### src/rtl/alu16_op_driver_if.sv
// Request, ALU-side and response signals of the ALU16 sequencing front-end.
// slave = the driver block; master = requester, ALU and response consumer.
interface alu16_op_driver_if #(
   parameter int WIDTH = 16
);
   logic             req_valid;
   logic             req_ready;
   logic [WIDTH-1:0] req_a;
   logic [WIDTH-1:0] req_b;
   logic [1:0]       req_op;
   logic [3:0]       req_tag;
   logic [WIDTH-1:0] alu_a;
   logic [WIDTH-1:0] alu_b;
   logic             alu_sel0;
   logic             alu_sel1;
   logic [WIDTH-1:0] alu_out;
   logic             rsp_valid;
   logic             rsp_ready;
   logic [WIDTH-1:0] rsp_result;
   logic [3:0]       rsp_tag;
   logic             busy;

   modport slave (
      input  req_valid, req_a, req_b, req_op, req_tag, alu_out, rsp_ready,
      output req_ready, alu_a, alu_b, alu_sel0, alu_sel1,
             rsp_valid, rsp_result, rsp_tag, busy
   );

   modport master (
      output req_valid, req_a, req_b, req_op, req_tag, alu_out, rsp_ready,
      input  req_ready, alu_a, alu_b, alu_sel0, alu_sel1,
             rsp_valid, rsp_result, rsp_tag, busy
   );
endinterface

### src/rtl/alu16_op_driver.sv
// ALU16 sequencer: latch request, hold ALU inputs SETTLE_CYCLES, push {alu_out,tag} to a result FIFO.
// Latency accept->push = SETTLE_CYCLES edges; req_ready drops while driving or when the FIFO is full.
module alu16_op_fifo #(
   parameter int W     = 8,
   parameter int DEPTH = 4
) (
   input  logic                   clk,
   input  logic                   rst_n,
   input  logic                   push_vld,
   input  logic [W-1:0]           push_dat,
   input  logic                   pop_rdy,
   output logic                   pop_vld,
   output logic [W-1:0]           pop_dat,
   output logic [$clog2(DEPTH):0] count
);
   localparam int AW = $clog2(DEPTH);

   logic [W-1:0]  mem_q [DEPTH];
   logic [W-1:0]  mem_d [DEPTH];
   logic [AW-1:0] wr_q, wr_d, rd_q, rd_d;
   logic [AW:0]   cnt_q, cnt_d;
   logic          do_push, do_pop;

   assign do_pop  = pop_rdy && (cnt_q != '0);
   assign do_push = push_vld && ((cnt_q != (AW+1)'(DEPTH)) || do_pop);

   always_comb begin
      mem_d = mem_q;
      wr_d  = wr_q;
      rd_d  = rd_q;
      if (do_push) begin
         mem_d[wr_q] = push_dat;
         wr_d        = wr_q + 1'b1;
      end
      if (do_pop) begin
         rd_d = rd_q + 1'b1;
      end
      cnt_d = cnt_q + (AW+1)'(do_push) - (AW+1)'(do_pop);
   end

   always_ff @(posedge clk or negedge rst_n) begin
      if (!rst_n) begin
         for (int i = 0; i < DEPTH; i++) begin
            mem_q[i] <= '0;
         end
         wr_q  <= '0;
         rd_q  <= '0;
         cnt_q <= '0;
      end else begin
         mem_q <= mem_d;
         wr_q  <= wr_d;
         rd_q  <= rd_d;
         cnt_q <= cnt_d;
      end
   end

   assign pop_vld = (cnt_q != '0);
   assign pop_dat = mem_q[rd_q];
   assign count   = cnt_q;
endmodule

module alu16_op_driver #(
   parameter int WIDTH         = 16,
   parameter int SETTLE_CYCLES = 1,
   parameter int FIFO_DEPTH    = 4
) (
   input  logic              clk,
   input  logic              rst_n,
   alu16_op_driver_if.slave  bus
);
   localparam int CW = $clog2(FIFO_DEPTH) + 1;

   typedef struct packed {
      logic [WIDTH-1:0] result;
      logic [3:0]       tag;
   } rsp_t;

   typedef enum logic {IDLE = 1'b0, DRIVE = 1'b1} state_t;

   state_t           state_q, state_d;
   logic [3:0]       cnt_q, cnt_d;
   logic [WIDTH-1:0] alu_a_q, alu_a_d, alu_b_q, alu_b_d;
   logic [1:0]       op_q, op_d;
   logic [3:0]       tag_q, tag_d;
   logic             accept, push;
   rsp_t             push_dat, head;
   logic [CW-1:0]    fifo_cnt;
   logic             fifo_vld;

   // Only one op is ever in flight, so this full check is what keeps the push from overflowing.
   assign bus.req_ready = (state_q == IDLE) && (fifo_cnt < CW'(FIFO_DEPTH));
   assign accept        = bus.req_valid && bus.req_ready;

   always_comb begin
      state_d = state_q;
      cnt_d   = cnt_q;
      alu_a_d = alu_a_q;
      alu_b_d = alu_b_q;
      op_d    = op_q;
      tag_d   = tag_q;
      push    = 1'b0;
      unique case (state_q)
         IDLE: begin
            if (accept) begin
               alu_a_d = bus.req_a;
               alu_b_d = bus.req_b;
               op_d    = bus.req_op;
               tag_d   = bus.req_tag;
               cnt_d   = 4'(SETTLE_CYCLES - 1);
               state_d = DRIVE;
            end
         end
         DRIVE: begin
            if (cnt_q != 4'd0) begin
               cnt_d = cnt_q - 4'd1;
            end else begin
               push    = 1'b1;
               state_d = IDLE;
            end
         end
         default: state_d = IDLE;
      endcase
   end

   always_ff @(posedge clk or negedge rst_n) begin
      if (!rst_n) begin
         state_q <= IDLE;
         cnt_q   <= '0;
         alu_a_q <= '0;
         alu_b_q <= '0;
         op_q    <= '0;
         tag_q   <= '0;
      end else begin
         state_q <= state_d;
         cnt_q   <= cnt_d;
         alu_a_q <= alu_a_d;
         alu_b_q <= alu_b_d;
         op_q    <= op_d;
         tag_q   <= tag_d;
      end
   end

   assign push_dat.result = bus.alu_out;
   assign push_dat.tag    = tag_q;

   alu16_op_fifo #(
      .W     ($bits(rsp_t)),
      .DEPTH (FIFO_DEPTH)
   ) u_fifo (
      .clk      (clk),
      .rst_n    (rst_n),
      .push_vld (push),
      .push_dat (push_dat),
      .pop_rdy  (bus.rsp_ready),
      .pop_vld  (fifo_vld),
      .pop_dat  (head),
      .count    (fifo_cnt)
   );

   assign bus.alu_a      = alu_a_q;
   assign bus.alu_b      = alu_b_q;
   assign bus.alu_sel0   = op_q[0];
   assign bus.alu_sel1   = op_q[1];
   assign bus.busy       = (state_q == DRIVE);
   assign bus.rsp_valid  = fifo_vld;
   assign bus.rsp_result = head.result;
   assign bus.rsp_tag    = head.tag;
endmodule
### src/flat_wrapper.sv
// flat-port wrapper written by rule: the top's interface ports become plain ports
module alu16_op_driver_flat 
#(
   parameter int WIDTH         = 16,
   parameter int SETTLE_CYCLES = 1,
   parameter int FIFO_DEPTH    = 4
)
  (clk, rst_n, bus_req_valid, bus_req_a, bus_req_b, bus_req_op, bus_req_tag, bus_alu_out, bus_rsp_ready, bus_req_ready, bus_alu_a, bus_alu_b, bus_alu_sel0, bus_alu_sel1, bus_rsp_valid, bus_rsp_result, bus_rsp_tag, bus_busy);
  alu16_op_driver_if #(.WIDTH(WIDTH)) bus_i ();
  input  logic clk;
  input  logic rst_n;
  input wire logic [$bits(bus_i.req_valid)-1:0] bus_req_valid;
  input wire logic [$bits(bus_i.req_a)-1:0] bus_req_a;
  input wire logic [$bits(bus_i.req_b)-1:0] bus_req_b;
  input wire logic [$bits(bus_i.req_op)-1:0] bus_req_op;
  input wire logic [$bits(bus_i.req_tag)-1:0] bus_req_tag;
  input wire logic [$bits(bus_i.alu_out)-1:0] bus_alu_out;
  input wire logic [$bits(bus_i.rsp_ready)-1:0] bus_rsp_ready;
  output wire logic [$bits(bus_i.req_ready)-1:0] bus_req_ready;
  output wire logic [$bits(bus_i.alu_a)-1:0] bus_alu_a;
  output wire logic [$bits(bus_i.alu_b)-1:0] bus_alu_b;
  output wire logic [$bits(bus_i.alu_sel0)-1:0] bus_alu_sel0;
  output wire logic [$bits(bus_i.alu_sel1)-1:0] bus_alu_sel1;
  output wire logic [$bits(bus_i.rsp_valid)-1:0] bus_rsp_valid;
  output wire logic [$bits(bus_i.rsp_result)-1:0] bus_rsp_result;
  output wire logic [$bits(bus_i.rsp_tag)-1:0] bus_rsp_tag;
  output wire logic [$bits(bus_i.busy)-1:0] bus_busy;
  assign bus_i.req_valid = bus_req_valid;
  assign bus_i.req_a = bus_req_a;
  assign bus_i.req_b = bus_req_b;
  assign bus_i.req_op = bus_req_op;
  assign bus_i.req_tag = bus_req_tag;
  assign bus_i.alu_out = bus_alu_out;
  assign bus_i.rsp_ready = bus_rsp_ready;
  assign bus_req_ready = bus_i.req_ready;
  assign bus_alu_a = bus_i.alu_a;
  assign bus_alu_b = bus_i.alu_b;
  assign bus_alu_sel0 = bus_i.alu_sel0;
  assign bus_alu_sel1 = bus_i.alu_sel1;
  assign bus_rsp_valid = bus_i.rsp_valid;
  assign bus_rsp_result = bus_i.rsp_result;
  assign bus_rsp_tag = bus_i.rsp_tag;
  assign bus_busy = bus_i.busy;
  alu16_op_driver #(.WIDTH(WIDTH), .SETTLE_CYCLES(SETTLE_CYCLES), .FIFO_DEPTH(FIFO_DEPTH)) u_core (.clk(clk), .rst_n(rst_n), .bus(bus_i));
endmodule
### config.mk
export PLATFORM = asap7
export DESIGN_NAME = alu16_op_driver_flat
export DESIGN_NICKNAME = d
export VERILOG_FILES = /design/src/rtl/alu16_op_driver_if.sv /design/src/rtl/alu16_op_driver.sv /design/src/flat_wrapper.sv
export SDC_FILE = /design/constraint.sdc
export NUM_CORES = 1
export LEC_CHECK = 0
export ABC_AREA = 0
export ABC_CLOCK_PERIOD_IN_PS = 855
export BUFFER_PORTS_ARGS = -buffer_cell BUFx4_ASAP7_75t_R
export CAP_MARGIN = 30
export CORE_MARGIN = 1.2
export CORE_UTILIZATION = 50
export CORNER = WC
export CTS_BUF_LIST = BUFx4_ASAP7_75t_R BUFx8_ASAP7_75t_R
export DETAILED_ROUTE_END_ITERATION = 10
export MAX_ROUTING_LAYER = M5
export PLACE_DENSITY = 0.83
export SYNTH_ARGS = -nofsm -noshare
export SYNTH_HDL_FRONTEND = slang
export SYNTH_HIERARCHICAL = 1
export SYNTH_MINIMUM_KEEP_SIZE = 0
export SYNTH_SLANG_ARGS = --single-unit
### constraint.sdc
# times in ps, capacitances in fF
create_clock -name clk -period 855 [get_ports clk]
set_input_delay 256.5 -clock clk [delete_from_list [all_inputs] [get_ports clk]]
set_output_delay 256.5 -clock clk [all_outputs]
set_load 5 [all_outputs]
Word level (Yosys, flattened, before mapping)
Cells that the tools add are included.

Flip-flop bits (word level): 130. Bits in latches: 0. Memory bits (writable): 0. Bits in read-only memories: 0. Bits of input ports: 58. Output and inout bits: 57. Word-level logic and storage cells: 52. Memories: 0.

Add/sub/neg operators: 5. Multiply operators: 0. Div/mod/pow operators: 0. $lt $le $gt $ge: 4. Equal/unequal tests: 3. Shift operators: 0. Multiplexer cells: 14. Bitwise gates (word level): 3. Reduce and logical (&&, ||, !) cells: 10.

Operator list (count): bitwise mux 80 bit (1); two-way mux 20 bit (3); binary-select mux 20 bit (select 2 bit) (1); demux 20 bit (select 2 bit) (1); two-way mux 4 bit (2); case mux 4 bit (2 select lines) (1); greater-or-equal comparator 3 bit (second input constant) (2); inverter 2 -> 3 bit (2); logical AND 1 bit (5); adder 2 x 1 -> 2 bit (second input constant) (2); two-way mux 1 bit (4); AND reduction 2 bit (2); nonzero test 4 bit (1); subtractor 4 x 1 -> 4 bit (second input constant) (1); adder 3 x 1 -> 3 bit (1); less-than comparator 3 x 1 -> 1 bit (second input constant) (1); less-than comparator 3 bit (second input constant) (1); != test 3 bit (second input constant) (1); nonzero test 3 bit (1); subtractor 3 x 1 -> 3 bit (1); != test 2 x 1 -> 1 bit (second input constant) (1); != test 2 bit (second input constant) (1); case mux 1 bit (2 select lines) (1); logical OR 1 bit (1); inverter 1 bit (1).

Logic depth before layout (Yosys ltp)
Gate-level depths: netlist (run 1).

Depth in word-level cells: 6. Mapped depth: 9. Mapped depth without buffers: 7.

Hierarchy
Netlist (run 1), hierarchy kept.

By module, submodules not included: alu16_op_fifo (times used 1, cells an instance 458, area each 66.718 µm², sequential area each 32.980 µm²); alu16_op_driver (times used 1, cells an instance 204, area each 30.020 µm², sequential area each 16.300 µm²).

Worst setup path before layout (run 1)
OpenSTA, ideal clock, no wires.

Kind: register -> output. Start: register u_core.u_fifo.cnt_q[2], in the netlist u_core/u_fifo/count[2]. End: output bus_req_ready. Data arrival time: 320.9 ps. Data required time: 598.5 ps. Path slack: 277.6 ps. Stages on the path, launching flop included: 6. Path buffers: 2. Cells stage by stage: DFFASRHQNx1 > INVx1 > INVx1 > BUFx3 > BUFx3 > AND2x2.

Longest elaborated chain between the ends: 2.

RTL lines: from (decl) (RTL line alu16_op_driver.sv:21) `logic [AW:0] cnt_q, cnt_d;`; from (signal assigned) (RTL line alu16_op_driver.sv:53) `cnt_q <= cnt_d;`; less-than comparator 3 bit (RTL line alu16_op_driver.sv:91) `assign bus.req_ready = (state_q == IDLE) && (fifo_cnt < CW'(FIFO_DEPTH));`; logical AND 1 bit (RTL line alu16_op_driver.sv:91); to (decl) (RTL line flat_wrapper.sv:19) `output wire logic [$bits(bus_i.req_ready)-1:0] bus_req_ready;`.

No other way between the ends.

Final worst setup path (run 1)
Start: register u_core.u_fifo.rd_q[0]. End: output bus_rsp_result[0].

Longest elaborated chain between the ends: 4.

RTL lines: from (decl) (RTL line alu16_op_driver.sv:20) `logic [AW-1:0] wr_q, wr_d, rd_q, rd_d;`; from (signal assigned) (RTL line alu16_op_driver.sv:52) `rd_q <= rd_d;`; inverter 2 -> 3 bit (implied by the code) (RTL line alu16_op_driver.sv:58) `assign pop_dat = mem_q[rd_q];`; binary-select mux 20 bit (select 2 bit) (RTL line alu16_op_driver.sv:58); two-way mux 20 bit (implied by the code) (2 in a row) (RTL line alu16_op_driver.sv:58); to (decl) (RTL line flat_wrapper.sv:25) `output wire logic [$bits(bus_i.rsp_result)-1:0] bus_rsp_result;`.

No other way between the ends. The select of a mux whose other input is x is not followed.

==> results of run 1 <==
-- registers in the layout, indices dropped and copies added (netlist names) --
name / cells
u_core/bus.alu_a: 16
u_core/bus.alu_b: 16
u_core/bus.busy: 1
u_core/cnt_q: 4
u_core/op_q: 2
u_core/tag_q: 4
u_core/u_fifo/count: 3
u_core/u_fifo/mem_q: 80
u_core/u_fifo/rd_q: 2
u_core/u_fifo/wr_q: 2
-- where the power goes --
group,switching [mW],total [mW],internal (mW)
clock,0.0597,0.120,0.0599
combinational,0.228,0.460,0.230
sequential,0.0434,0.284,0.240
total,0.332,0.863,0.531
-- final timing paths --
| kind | endpoint | cells past startpoint | slack [ps] |
|---|---|---|---|
| setup / recovery | bus_rsp_result[0] | 5 | 90 |
| hold / removal | u_core/bus.alu_b[5] | 1 | 85 |
| setup reg to reg | u_core/u_fifo/mem_q[72] | 7 | 295 |
| hold reg to reg | u_core/bus.alu_b[5] | 1 | 85 |
| max in group asynchronous | u_core/u_fifo/mem_q[6] | 2 | 433 |
| min in group asynchronous | u_core/bus.alu_b[1] | 1 | 179 |
-- metal layers --
| layer | up-vias | share of wire (%) |
|---|---|---|
| M1 | 2493 | - |
| M2 | 3602 | 37 |
| M3 | 436 | 46 |
| M4 | 71 | 13 |
| M5 | 0 | 3.3 |
| M6 | 0 | 0 |
| M7 | - | 0 |
-- critical path, cell delays in order, from the launching register on --
cell and delay (ps):
DFFASRHQNx1 87, BUFx2 120, NAND2x1 28, OA211x2 62, AO21x1 38, BUFx4 50
-- cell families after synthesis --
kind of cell,share of synthesized area (%)
DFF,50.9
adders and majority gates,0.211
buffers and inverters,9.06
other,0.0904
and+or+nand+nor,17.6
AOI/OAI and AO/OA,20.9
xor gates and xnor gates,1.18
-- stage by stage --
| step | instances | utilization [%] | power, mW |
|---|---|---|---|
| floorplan | 790 | - | 0.651 |
| global placement | 965 | 60.7 | 0.743 |
| detailed placement | 965 | 60.7 | 0.748 |
| CTS | 997 | 63.2 | 0.867 |
| global route | 997 | 63.2 | 0.895 |
| finish | 997 | 63.2 | 0.863 |
-- cell usage in the layout (no fill, tap or decap), types with 2 or more instances in the layout --
cell type	n
AND2x2	3
AND3x1	22
AND4x1	40
AO211x2	2
AO21x1	23
AO21x2	58
AOI21x1	2
BUFx2	9
BUFx4	115
BUFx5	2
BUFx8	16
CKINVDCx5p33	2
DFFASRHQNx1	130
INVx1	90
INVx2	3
INVx3	3
INVx4	4
INVx5	2
INVx6	2
NAND2x1	107
NOR2x1	2
OA211x2	24
OA21x2	82
OR2x2	2
OR3x1	4
TIEHIx1	130
XNOR2x2	3
XOR2x2	3
-- cell type report --
type	instances	area [um^2]	area share (%)
timing repair buffer	125	12.5	10.6
multi-input combinational	387	38.6	32.8
tie	130	5.69	4.82
inverter	93	4.20	3.56
sequential	130	49.3	41.8
clock inverter	14	1.71	1.45
tap	100	2.92	2.47
clock buffer	18	3.00	2.55
==> summary.txt, run 1 <==
Worst EP required: 599 ps
RSZ-0062 raised after global routing: no
ys async rst share: 100%
gr busiest metal: M2
routability congestion estimate: 0.580
Final Instance Area: 118 um^2
core area: 187 um^2
CP Max Fanout: 34
site row count: 50
Final Critical Period: 765 ps
Worst Path Arrival: 509 ps
routed wire length: 1840 um
post-route antenna net violation count: 0
Syn Area/Cell: 0.146 um^2
status: finished, final reports clean
fill count: 968
Critical Path Source Type: flip-flop
RR Startpoint: u_core/cnt_q[1]
Worst setup EP type: output pin
grt ovf: 0
Final Hold Fails: 0
M2 Use GR: 20.0%
clock network latency to the later pin of the worst-skew pair: 114 ps
clock tree from TritonCTS: done
Hold Crit Class: flip-flop to flip-flop
clk_skew: 7.49 ps
Crit. Startpoint: u_core/u_fifo/rd_q[0]
Post-route DRC: 0
DPL Wire Length: 1230 um
worst-margin pin slew: 307 ps
initial core utilization: 51.8%
Final Worst Setup Slack: 89.7 ps
Via density: 6.62
Die Width: 16.3 um
die area: 266 um^2
sequential share of the synthesized area: 50.9%
Synth area leader: DFFASRHQNx1
Synth Instances: 662
M3 Resource Use GR: 15.9%
largest net degree at the start of global routing: 91
WL/cell: 1.84 um
Hold-fix buffers, CTS: 0
Worst IR Drop VDD: 2540 uV
Static Leak: 1100 nW
top cells by area, synth: DFFASRHQNx1, NAND2x1, OA21x2
io pins: 115
Slew headroom: 4.06%
M3 wire len: 850 um
Mapped Area: 96.7 um^2
final worst path period share: 89.5%
Setup Buffers After CTS: 0
M4 GRT Util: 4.08%
Yosys top cell area share: 50.9%
Iter 0 DRT Violations: 255
CTS Sinks: 130
PostCTS Resize Cnt: 0
top_reg_cell synth: DFFASRHQNx1
synthesis-stage register bit count: 130
number of global-route vias before repair: 6038
global-route wire length before repair: 2980 um
Pre-antenna DRT Iters: 4
cts bufs inserted: 17
clock tree buffer depth: 2
count of cell types in the netlist: 34
chip height: 16.3 um
final setup fails: 0
Worst-path clk slew: 25 ps
Crit Path Category: flip-flop to output pin
fin nets: 943
Cell Area, Placed: 113 um^2
Antenna diodes: 0
Synth-to-Final Area Change: 21.9%
max-cap violations: 0
Hold Slack: 84.8 ps
H-tree depth: 4
GRT Resource Usage Total: 11.2%
buffers added on ports: 114
Setup TNS: 0 ps
ratio of total power to cell area: 7320 nW/um^2
Synth top cells by count: DFFASRHQNx1, NAND2x1, INVx1, OA21x2, AO21x2
ratio of cells with drive above 1 in the final layout: 38.0%
Yosys warnings: 34
most common cell in the synthesized netlist: DFFASRHQNx1
DR WL M4: 236 um
Root Buffer: BUFx4
f_max: 1310 MHz
vias: 6602
launch point of the worst hold path: u_core/bus.alu_b[5]
dpl ws: 215 ps
DRT M2 WL: 688 um
final count of pins violating max slew: 0
Note: power is estimated with default switching activity, not from simulation.
==> run 2: changes to the inputs <==
BUFFER_PORTS_ARGS = unset   (was -buffer_cell BUFx4_ASAP7_75t_R)
DONT_BUFFER_PORTS = 1   (was unset)
PLACE_DENSITY = 0.78   (was 0.83)
==> run 2 against run 1 <==
  * Combinational power decreased by 17%
  * Final cell count fell by 12%
  * Worst hold slack improved by 2.5 ps
  * Register-to-register slack worse by 11 ps
  * Clock power barely moved
  * Fmax up 3.8%
  * Highest routed layer unchanged
  * Largest cell class unchanged
  * Routed wire length is 2.1% lower
  * Worst setup slack better by 28 ps
  * Critical path depth down 1
  * Die area stayed put
  * Global-route usage fell by 0.40 points
==> summary.txt, run 2 (synthesized netlist as in run 1, its figures left out) <==
most flop-heavy register: u_core/u_fifo/mem_q
Iter 0 DRT Violations: 184 (-28%)
chip height: 16.3 um (unchanged)
Pre-antenna DRT Iters: 4 (unchanged)
Worst EP required: 599 ps (about the same)
final count of pins violating max slew: 0 (unchanged)
Hold Slack: 87.3 ps (+2.54 ps)
number of global-route vias before repair: 5621 (-6.9%)
WL/cell: 2.04 um (+11%)
worst-margin pin slew: 247 ps (-60.0 ps)
Critical Path Source Type: flip-flop
Crit Path Category: flip-flop to output pin
site row count: 50 (unchanged)
ratio of total power to cell area: 7420 nW/um^2 (+1.3%)
Static Leak: 889 nW (-19%)
vias: 6104 (-7.5%)
DPL Wire Length: 1210 um (-1.4%)
Post-route DRC: 0 (unchanged)
Die Width: 16.3 um (unchanged)
largest net degree at the start of global routing: 131 (+44%)
Hold Crit Class: flip-flop to flip-flop
buffers added on ports: 0 (-100%)
final setup fails: 0 (unchanged)
clk_skew: 8.81 ps (+1.32 ps)
H-tree depth: 4 (unchanged)
CP Max Fanout: 68 (+100%)
ratio of cells with drive above 1 in the final layout: 28.8% (-9.2 points)
Antenna diodes: 0 (unchanged)
Final Hold Fails: 0 (unchanged)
RSZ-0062 raised after global routing: no
post-route antenna net violation count: 0 (unchanged)
Synth-to-Final Area Change: 9.69%
routed wire length: 1800 um (-2.1%)
Worst Path Arrival: 481 ps (-28 ps)
Worst setup EP type: output pin
Setup TNS: 0 ps (unchanged)
Worst IR Drop VDD: 2070 uV (-19%)
status: finished, final reports clean
cts bufs inserted: 17 (unchanged)
Slew headroom: 22.8% (+19 points)
clock tree from TritonCTS: done
Root Buffer: BUFx4
io pins: 115 (unchanged)
GRT Resource Usage Total: 10.8% (-0.40 points)
Worst-path clk slew: 25 ps (about the same)
most frequent cells in the layout: DFFASRHQNx1, TIEHIx1, NAND2x1
final worst path period share: 86.3% (-3.2 points)
global-route wire length before repair: 2860 um (-4.0%)
grt ovf: 0 (unchanged)
initial core utilization: 51.8% (unchanged)
Final Critical Period: 738 ps (-27.7 ps)
Hold-fix buffers, CTS: 0 (unchanged)
die area: 266 um^2 (unchanged)
Setup Buffers After CTS: 0 (unchanged)
Largest register FFs: 80 (unchanged)
CTS Sinks: 130 (unchanged)
max-cap violations: 0 (unchanged)
Via density: 6.93 (+4.6%)
clock network latency to the later pin of the worst-skew pair: 114 ps (about the same)
f_max: 1360 MHz (+3.8%)
PostCTS Resize Cnt: 0 (unchanged)
routability congestion estimate: 0.601 (+3.6%)
clock tree buffer depth: 2 (unchanged)
core area: 187 um^2 (unchanged)
fin nets: 827 (-12%)
-- run 2: final cells by class --
class                   count  area [um^2]
flip-flops and latches    130         49.3
fillers                   925         80.5
tie cells                 130         5.69
clock inverters            14         1.71
multi-input cells         387         38.6
clock buffers              18         3.00
inverters                  93         4.20
well taps                 100         2.92
repair buffers              9        0.700
-- run 2: worst paths after layout --
| kind | from | end | slack (ps) | cells after the start |
|---|---|---|---|---|
| max | u_core/u_fifo/rd_q[0] | bus_rsp_tag[2] | 117 | 4 |
| min | u_core/bus.alu_b[5] | u_core/bus.alu_b[5] | 87 | 1 |
| max reg2reg | u_core/cnt_q[0] | u_core/u_fifo/mem_q[6] | 285 | 7 |
| min reg2reg | u_core/bus.alu_b[5] | u_core/bus.alu_b[5] | 87 | 1 |
| max in group asynchronous | rst_n | u_core/u_fifo/rd_q[0] | 671 | 0 |
| min in group asynchronous | rst_n | u_core/u_fifo/mem_q[14] | 114 | 0 |
-- run 2: routing by layer --
layer	vias up	part of all wire, %	global-route usage [%]	routed length, um
M3	407	47	15.9	841
M7	-	0	-	0
M2	3364	36	18.7	649
M1	2261	-	-	-
M4	72	13	3.93	225
M6	0	0	-	0
M5	0	4.6	2.63	82
-- run 2: worst max-delay path, stage by stage (launching register included) --
cell and delay, ps:
DFFASRHQNx1 90, BUFx5 101, NAND2x1 27, OA211x2 61
AO21x1 61
-- run 2: metrics by stage --
step	power (mW)	cells	cell area (um^2)	util [%]	setup WS, ps
5_1_grt	0.815	881	106	56.9	94.8
4_1_cts	0.789	881	106	56.9	122
3_5_place_dp	0.670	849	101	54.3	249
2_1_floorplan	0.651	790	102	-	278
6_report	0.787	881	106	56.9	117
3_3_place_gp	0.664	849	101	54.3	256
-- run 2: power by group --
part	internal (mW)	switching [mW]	leakage [nW]	total, mW
clock network	0.0599	0.0593	77.2	0.119
registers	0.240	0.0430	314	0.283
logic	0.168	0.216	498	0.384
==> run 3: changes to the inputs <==
--- a/constraint.sdc
+++ b/constraint.sdc
@@ -4,2 +4,2 @@
 set_output_delay 256.5 -clock clk [all_outputs]
-set_load 5 [all_outputs]
+set_load 10 [all_outputs]
==> run 3 against run 2 <==
  * Worst hold slack improved by 5.0 ps
  * Combinational power grew 22%
  * First-iteration DRC count is 14% lower
  * Global-route usage grew 0.34 points
  * Worst setup slack worse by 41 ps
  * Fmax shrank 5.3%
  * Critical endpoint unchanged
  * Largest cell class unchanged
==> summary.txt, run 3 (synthesized netlist as in run 1, its figures left out) <==
status: finished, final reports clean
Worst setup EP type: output pin
buffers added on ports: 0 (unchanged)
Worst Path Arrival: 522 ps (+41 ps)
DPL Wire Length: 1250 um (+3.2%)
core area: 187 um^2 (unchanged)
Setup TNS: 0 ps (unchanged)
Die Width: 16.3 um (unchanged)
Largest stage delay, worst path: 119 ps (+18 ps)
Iter 0 DRT Violations: 159 (-14%)
final cell count without fillers: 883 (+0.23%)
Static Leak: 890 nW (+0.15%)
f_max: 1280 MHz (-5.3%)
Worst path slowest cell: BUFx3
fin nets: 829 (+0.24%)
Crit Path Category: flip-flop to output pin
dpl ws: 204 ps (-45.0 ps)
number of global-route vias before repair: 5809 (+3.3%)
Synth-to-Final Area Change: 9.59% (about the same)
Layout Utilization: 56.8% (about the same)
Hold-fix buffers, CTS: 0 (unchanged)
clock network latency to the later pin of the worst-skew pair: 114 ps (about the same)
most frequent cells in the layout: DFFASRHQNx1, TIEHIx1, NAND2x1
final setup fails: 0 (unchanged)
Antenna diodes: 0 (unchanged)
routed wire length: 1850 um (+3.0%)
P_sw: 401 uW (+26%)
worst-margin pin slew: 258 ps (+11.3 ps)
ratio of cells with drive above 1 in the final layout: 29.0% (+0.18 points)
share of power burned in registers: 32.5% (-3.5 points)
combinational power share: 54.0% (+5.2 points)
Slew headroom: 19.2% (-3.5 points)
worst-path cell chain: BUFx3, NAND2x1, OA211x2, AO21x1
grt ovf: 0 (unchanged)
final worst path period share: 91.1% (+4.8 points)
site row count: 50 (unchanged)
Post-route DRC: 0 (unchanged)
RSZ-0062 raised after global routing: no
Final Worst Setup Slack: 76.0 ps (-41.4 ps)
max-cap violations: 0 (unchanged)
cts bufs inserted: 17 (unchanged)
placed cells: 851 (+0.24%)
initial core utilization: 51.8% (unchanged)
total power after layout: 870 uW (+11%)
CTS Sinks: 130 (unchanged)
io pins: 115 (unchanged)
Setup Buffers After CTS: 0 (unchanged)
Critical Path Source Type: flip-flop
vias: 6182 (+1.3%)
Final Hold Fails: 0 (unchanged)
clk_skew: 7.19 ps (-1.62 ps)
Worst EP required: 599 ps (about the same)
Final Critical Period: 779 ps (+41.4 ps)
post-route antenna net violation count: 0 (unchanged)
routability congestion estimate: 0.592 (-1.4%)
final count of pins violating max slew: 0 (unchanged)
WL/cell: 2.10 um (+2.8%)
clock power share: 13.5% (-1.7 points)
Worst-path clk slew: 25 ps (about the same)
die area: 266 um^2 (unchanged)
ratio of total power to cell area: 8200 nW/um^2 (+11%)
H-tree depth: 4 (unchanged)
Worst IR Drop VDD: 2510 uV (+21%)
Pre-antenna DRT Iters: 4 (unchanged)
CP Max Fanout: 56 (-18%)
Via density: 7.00 (+1.0%)
Hold Crit Class: flip-flop to flip-flop
Root Buffer: BUFx4
most flop-heavy register: u_core/u_fifo/mem_q
clock tree buffer depth: 2 (unchanged)
largest net degree at the start of global routing: 131 (unchanged)
global-route wire length before repair: 2930 um (+2.6%)
chip height: 16.3 um (unchanged)
internal power: 468 uW (+0.10%)
Largest register FFs: 80 (unchanged)
switching share of power: 46.1% (+5.6 points)
clock tree from TritonCTS: done
PostCTS Resize Cnt: 0 (unchanged)
GRT Resource Usage Total: 11.2% (+0.34 points)
==> run 3: changes by cell type in the layout (fill, tap and decap cells not counted), sizes merged <==
cell / change
BUF: +1
CKINVDC: -1
INV: +2
==> run 3: power groups by stage <==
stage                     clock network [mW]  logic, mW  registers, mW
after detailed placement                   0      0.469          0.285
after CTS                              0.118      0.471          0.283
after global routing                   0.123      0.488          0.286
final                                  0.117      0.470          0.283
after floorplan                            0      0.453          0.279
after global placement                     0      0.463          0.284
==> run 3: area by class of cell <==
type	instances	area, um^2
clock buffer	17	2.90
timing repair buffer	11	0.860
inverter	93	4.20
clock inverter	15	1.55
multi-input combinational	387	38.6
sequential	130	49.3
tie	130	5.69
fill	940	80.6
tap	100	2.92
==> run 3: stage by stage <==
step,hold WS [ps],cell area (um^2)
after floorplan,81.1,102
after global placement,86.1,102
after detailed placement,91.0,102
after CTS,91.0,106
after global routing,95.1,106
final,92.4,106
==> run 3: worst paths after layout <==
path	to	from	cells past startpoint	slack, ps
worst max-delay path	bus_rsp_tag[2]	u_core/u_fifo/rd_q[0]	4	76
worst min-delay path	u_core/bus.alu_b[5]	u_core/bus.alu_b[5]	1	92
worst max register to register	u_core/u_fifo/mem_q[9]	u_core/cnt_q[0]	7	283
worst min register to register	u_core/bus.alu_b[5]	u_core/bus.alu_b[5]	1	92
max in group asynchronous	u_core/bus.alu_a[6]	rst_n	0	665
min in group asynchronous	u_core/u_fifo/count[1]	rst_n	0	113
==> run 3: worst max-delay path: cells and delay by family (launching register included) <==
kind | cells | cell delay, ps
AOI/OAI and AO/OA | 2 | 148
and+or+nand+nor | 1 | 29
buffers and inverters | 1 | 119
DFF | 1 | 88
==> run 3: layer usage <==
layer	vias to the layer above	GRT usage, %	wire [um]
M6	0	-	0
M2	3447	18.8	671
M4	73	3.72	205
M5	0	3.19	92
M7	-	-	0
M1	2265	-	-
M3	397	16.6	882
